==> src/rtl/reg_file_pkg.sv <==
// Shared CPU package: default datapath widths and architectural constants
// used by the register file, ALU and decoder.
package reg_file_pkg;

    localparam int unsigned DATA_W_DEF = 32;
    localparam int unsigned ADDR_W_DEF = 5;
    localparam int unsigned REG_ZERO   = 0;
    localparam int unsigned WR_COUNT_W = 16;

    // True when a write request actually changes architectural state.
    function automatic logic is_commit(input logic we, input logic addr_is_zero);
        return we && !addr_is_zero;
    endfunction

endpackage : reg_file_pkg

==> src/rtl/reg_read_port.sv <==
// One combinational read port of the register file.
// Ports:
//   rd_addr   - register index being read
//   rd_stored - array contents at rd_addr (selected by the parent)
//   we, wr_addr, wr_data - the write request of the current cycle
//   rd_data   - resolved read data (zero register forced, optional forwarding)
module reg_read_port
    import reg_file_pkg::*;
#(
    parameter int unsigned DATA_W = DATA_W_DEF,
    parameter int unsigned ADDR_W = ADDR_W_DEF,
    parameter int unsigned BYPASS = 1
) (
    input  logic [ADDR_W-1:0] rd_addr,
    input  logic [DATA_W-1:0] rd_stored,
    input  logic              we,
    input  logic [ADDR_W-1:0] wr_addr,
    input  logic [DATA_W-1:0] wr_data,
    output logic [DATA_W-1:0] rd_data
);

    logic rd_is_zero_c;
    logic hit_c;

    // Register 0 wins over forwarding, so a write to r0 is never visible.
    always_comb begin
        rd_is_zero_c = (rd_addr == ADDR_W'(REG_ZERO));
        hit_c        = (BYPASS != 0) && we && (wr_addr == rd_addr);
        rd_data      = rd_stored;
        if (rd_is_zero_c) begin
            rd_data = '0;
        end else if (hit_c) begin
            rd_data = wr_data;
        end
    end

endmodule : reg_read_port

==> src/rtl/reg_file.sv <==
// Register file: 2**ADDR_W x DATA_W, one write port, three combinational
// read ports (op1, op2, debug), and a committed-write counter.
// Ports:
//   clk, rst          - clock, asynchronous active-high reset
//   we, wr_addr, wr_data - write request, commits at rising edge
//   rs_addr -> op1, rt_addr -> op2, dbg_addr -> dbg_data - read ports
//   wr_count          - number of committed writes, wraps at 16 bits
module reg_file
    import reg_file_pkg::*;
#(
    parameter int unsigned DATA_W = DATA_W_DEF,
    parameter int unsigned ADDR_W = ADDR_W_DEF,
    parameter int unsigned BYPASS = 1
) (
    input  logic              clk,
    input  logic              rst,
    input  logic              we,
    input  logic [ADDR_W-1:0] wr_addr,
    input  logic [DATA_W-1:0] wr_data,
    input  logic [ADDR_W-1:0] rs_addr,
    input  logic [ADDR_W-1:0] rt_addr,
    output logic [DATA_W-1:0] op1,
    output logic [DATA_W-1:0] op2,
    input  logic [ADDR_W-1:0] dbg_addr,
    output logic [DATA_W-1:0] dbg_data,
    output logic [15:0]       wr_count
);

    localparam int unsigned NUM_REGS = 1 << ADDR_W;

    logic [DATA_W-1:0]     regs_q [NUM_REGS];
    logic [DATA_W-1:0]     regs_d [NUM_REGS];
    logic [WR_COUNT_W-1:0] wr_count_q;
    logic [WR_COUNT_W-1:0] wr_count_d;
    logic                  commit_c;

    // Next-state: writes to r0 are dropped and do not count.
    always_comb begin
        commit_c   = is_commit(we, wr_addr == ADDR_W'(REG_ZERO));
        regs_d     = regs_q;
        wr_count_d = wr_count_q;
        if (commit_c) begin
            regs_d[wr_addr] = wr_data;
            wr_count_d      = wr_count_q + WR_COUNT_W'(1);
        end
    end

    // State: reset clears everything without waiting for a clock edge.
    always_ff @(posedge clk or posedge rst) begin
        if (rst) begin
            for (int i = 0; i < int'(NUM_REGS); i++) begin
                regs_q[i] <= '0;
            end
            wr_count_q <= '0;
        end else begin
            regs_q     <= regs_d;
            wr_count_q <= wr_count_d;
        end
    end

    assign wr_count = wr_count_q;

    reg_read_port #(.DATA_W(DATA_W), .ADDR_W(ADDR_W), .BYPASS(BYPASS)) u_port_op1 (
        .rd_addr   (rs_addr),
        .rd_stored (regs_q[rs_addr]),
        .we        (we),
        .wr_addr   (wr_addr),
        .wr_data   (wr_data),
        .rd_data   (op1)
    );

    reg_read_port #(.DATA_W(DATA_W), .ADDR_W(ADDR_W), .BYPASS(BYPASS)) u_port_op2 (
        .rd_addr   (rt_addr),
        .rd_stored (regs_q[rt_addr]),
        .we        (we),
        .wr_addr   (wr_addr),
        .wr_data   (wr_data),
        .rd_data   (op2)
    );

    reg_read_port #(.DATA_W(DATA_W), .ADDR_W(ADDR_W), .BYPASS(BYPASS)) u_port_dbg (
        .rd_addr   (dbg_addr),
        .rd_stored (regs_q[dbg_addr]),
        .we        (we),
        .wr_addr   (wr_addr),
        .wr_data   (wr_data),
        .rd_data   (dbg_data)
    );

endmodule : reg_file

==> config.mk <==
export PLATFORM = ihp-sg13g2
export DESIGN_NAME = reg_file
export DESIGN_NICKNAME = d
export VERILOG_FILES = /design/src/rtl/reg_file_pkg.sv /design/src/rtl/reg_read_port.sv /design/src/rtl/reg_file.sv
export SDC_FILE = /design/constraint.sdc
export NUM_CORES = 2
export LEC_CHECK = 0
export BUFFER_PORTS_ARGS = -buffer_cell sg13g2_buf_2
export CORE_MARGIN = 17
export CORE_UTILIZATION = 65
export DETAILED_ROUTE_END_ITERATION = 16
export HOLD_SLACK_MARGIN = 0.1
export PLACE_DENSITY = 0.85
export SYNTH_ARGS = -nofsm -noshare
export SYNTH_HDL_FRONTEND = slang
export SYNTH_HIERARCHICAL = 1
export SYNTH_SLANG_ARGS = --single-unit
==> constraint.sdc <==
create_clock -name clk -period 30.7 [get_ports clk]
set_clock_uncertainty 0.15 [all_clocks]
set_input_delay 1.535 -clock clk [delete_from_list [all_inputs] [get_ports clk]]
set_output_delay 1.535 -clock clk [all_outputs]
set_load 0.005 [all_outputs]
==> summary.md <==
| Metric | Value |
|---|---|
| Post-DP Area | 0.118 mm² |
| # resized after CTS | 0 |
| DRC | 0 |
| Register share of total power | 54.0% |
| Gp weighted congestion | 0.573 |
| Crit Path Class | in2out |
| CP max stage cell | buf_1 |
| Top Family by Delay on Critical Path | buffers and inverters |
| Worst EP arrival | 4.87 ns |
| Yosys top cell area share | 41.5% |
| Highest clock rate | 153 MHz |
| Syn-to-layout area delta | 6.49% |
| RSZ-0062 raised after global routing | no |
| Hold slack | 0.128 ns |
| Share of layout cells above drive strength 1 | 6.41% |
| Synth area leader | dfrbpq_1 |
| Fill cell count | 6962 |
| Antenna violations before repair | 2 |
| Routed Antenna Nets | 0 |
| Hold path cells | 1 |
| Gr usage total | 18.7% |
| Num CTS Buffers | 175 |
| Mapped Nets | 4932 |
| Total number of vias | 51600 |
| Worst r2r src | wr_count[0] |
| WL final | 321 mm |
| Sink Count | 1008 |
| # Post-CTS Setup Buffers | 0 |
| Number of global-route vias before repair | 49300 |
| Post-Synthesis Cells | 4877 |
| Cell Int Power | 3360 µW |
| Post-route minimum period | 6.55 ns |
| CP peak stage delay | 0.34 ns |
| Starting Density | 65.7% |
| Pin count of the biggest net entering global routing | 17 |
| Drt first pass iters | 5 |
| Min-Delay Path Class | reg2reg |
| Root Driver | buf_16 |
| Worst-Skew Late Latency | 0.41 ns |
| Area of the multi-input gates | 0.0607 mm² |
| WL per Instance | 58.1 µm |
| Most frequent cells in the layout | 1285 x mux2_1, 1008 x dfrbpq_1, 938 x buf_1 |
| Post-synthesis register bit count | 1008 |
| Worst-path cell chain | buf_2 > buf_1 > buf_1 > buf_1 > buf_1 > buf_1 > buf_1 > buf_1 > buf_1 > mux4_1 > mux4_1 > mux2_1 > nand2_1 > o21ai_1 > buf_2 |
| Setup TNS | 0 ns |
| Syn avg cell area | 24.4 µm² |
| Max-fanout violation count | 5 |
| Failing checks | max-fanout violations |
| DIE AREA | 0.213 mm² |
| CTS tree | built |
| Hold endpoint | wr_count[15] |
| Deepest clock path buffer count | 4 |
| CORE AREA | 0.181 mm² |
| Clk slew on worst S/H paths | 0.02 ns |
| Std cell rows | 112 |
| FF+latch area | 0.0494 mm² |
| Worst flop-to-flop path endpoint | wr_count[15] |
| Worst-margin pin slew | 1.51 ns |
| Setup Viol. Count Final | 0 |
| Clock network fraction of total power | 29.7% |
| Global-route wire length before repair | 452 mm |
| Design area | 0.127 mm² |
| Total Power | 4280 µW |
| CTS H-tree lvls | 5 |
| GR Overflow Total | 0 |
| Die Width | 462 µm |
| Crit path max fanout | 8 |
| Net Switching | 913 µW |
| Maximum vdd drop | 0.524 mV |
| I/O Buffers | 166 |
| Slew margin rel. | 39.8% |
| Leakage | 4.46 µW |
| Final Net Count | 5564 |
| Final Hold Fails | 0 |
| Synth cell types | 34 |
| Commonest non-fill, non-tap cell in the layout | mux2_1 |
| Hold path start | wr_count[15] |
| YS warnings | 6 |
| FF-to-FF setup slack | 29.16 ns |
| Crit path required time | 29.02 ns |
| Most common cell on crit path | buf_1 |
| Crit path buffers/inverters | 10 |
| Status | finished with violations |
| Top-level I/O count | 167 |
| Layout Cells excl Fill | 5522 |
| Maxcap violations | 0 |
| Via density | 9.34 |
| Power share of the combinational group | 16.3% |
| Cell depth of the worst flop-to-flop path | 5 |
| Ranking of synthesized cells by area | dfrbpq_1 42%, mux4_1 21%, mux2_1 20% |
| CP endpoint kind | primary output |
| Initial DRC Count | 5884 |
| Power per cell area | 33.8 mW/mm² |
| Type of origin of the critical path | input pin |
| Tapcells | 0 |
| DIE HEIGHT | 462 µm |
| Switch share | 21.3% |
| Dpl hpwl | 231 mm |
| Count of placed standard cells including taps | 5332 |
| Post-Syn Area | 0.119 mm² |
| Final Cycle Share | 21.3% |
| Final Max Tran Viols | 0 |
| Sequential share of the synthesized area | 41.5% |
| Cts hold-fix bufs | 0 |
## power groups by stage
stage,logic (µW),registers (µW),clock network [µW]
3_3_place_gp,653,2290,0
2_1_floorplan,542,2350,0
4_1_cts,680,2300,1250
5_1_grt,728,2330,1300
3_5_place_dp,668,2310,0
6_report,696,2310,1270
## worst max-delay path by stage
stage	from	end	cells past startpoint
floorplan	rst	regs_q[0]	1
finish	rt_addr[1]	op2[15]	15
global placement	rt_addr[1]	op2[15]	15
detailed placement	rt_addr[1]	op2[15]	15
CTS	rt_addr[1]	op2[15]	15
global route	rt_addr[1]	op2[15]	15
## flip-flops by register name, indices dropped and copies added (netlist names)
name,count
regs_q,992
wr_count,16
## per-stage QoR
stage          utilization, %  worst slack [ns]
2_1_floorplan               -             11.93
3_3_place_gp             65.5             24.35
3_5_place_dp             65.5             24.32
4_1_cts                  70.0             24.28
5_1_grt                  70.0             24.07
6_report                 70.0             24.15
## cell usage after synthesis
library cell / number
and4_1: 2
nor4_2: 4
nor4_1: 12
or2_1: 44
buf_4: 149
a221oi_1: 139
o21ai_1: 135
a21oi_1: 116
mux2_1: 1285
xor2_1: 14
buf_1: 202
nand2b_2: 2
nand2b_1: 65
inv_1: 13
a21o_1: 45
a22oi_1: 152
buf_2: 135
nand3_1: 15
nand3b_1: 5
and2_1: 28
dfrbpq_1: 1008
nor2_1: 90
xnor2_1: 17
or3_1: 2
nor2_2: 1
nand4_1: 101
inv_2: 1
mux4_1: 648
nand2_1: 192
nor3_1: 13
nand2_2: 2
nor2b_1: 76
or4_1: 1
buf_8: 163
## logic make-up after synthesis
kind of cell	Yosys count	share of synthesized area (%)
muxes	1933	40.4
DFF	1008	41.5
buffers and inverters	663	7.38
and+or+nand+nor	655	4.83
AOI/OAI and AO/OA	587	5.48
xor gates and xnor gates	31	0.379
## layout make-up
type                    instances  area share, %
clock buffers                 177           6.34
repair buffers               1104           6.57
inverters                      14         0.0616
flip-flops and latches       1008           39.0
diodes                         13         0.0559
multi-input cells            3206           48.0
## routing by layer
metal   routed length (µm)  global-route usage (%)  up-vias  share of wire [%]
Metal4               38100                    3.42      285                 12
Metal1                   -                       -    21600                  -
Metal5                3840                   0.549        -                1.2
Metal2              136000                    42.5    25400                 42
Metal3              143000                    29.9     4257                 44
(Power assumes the default switching activity.)
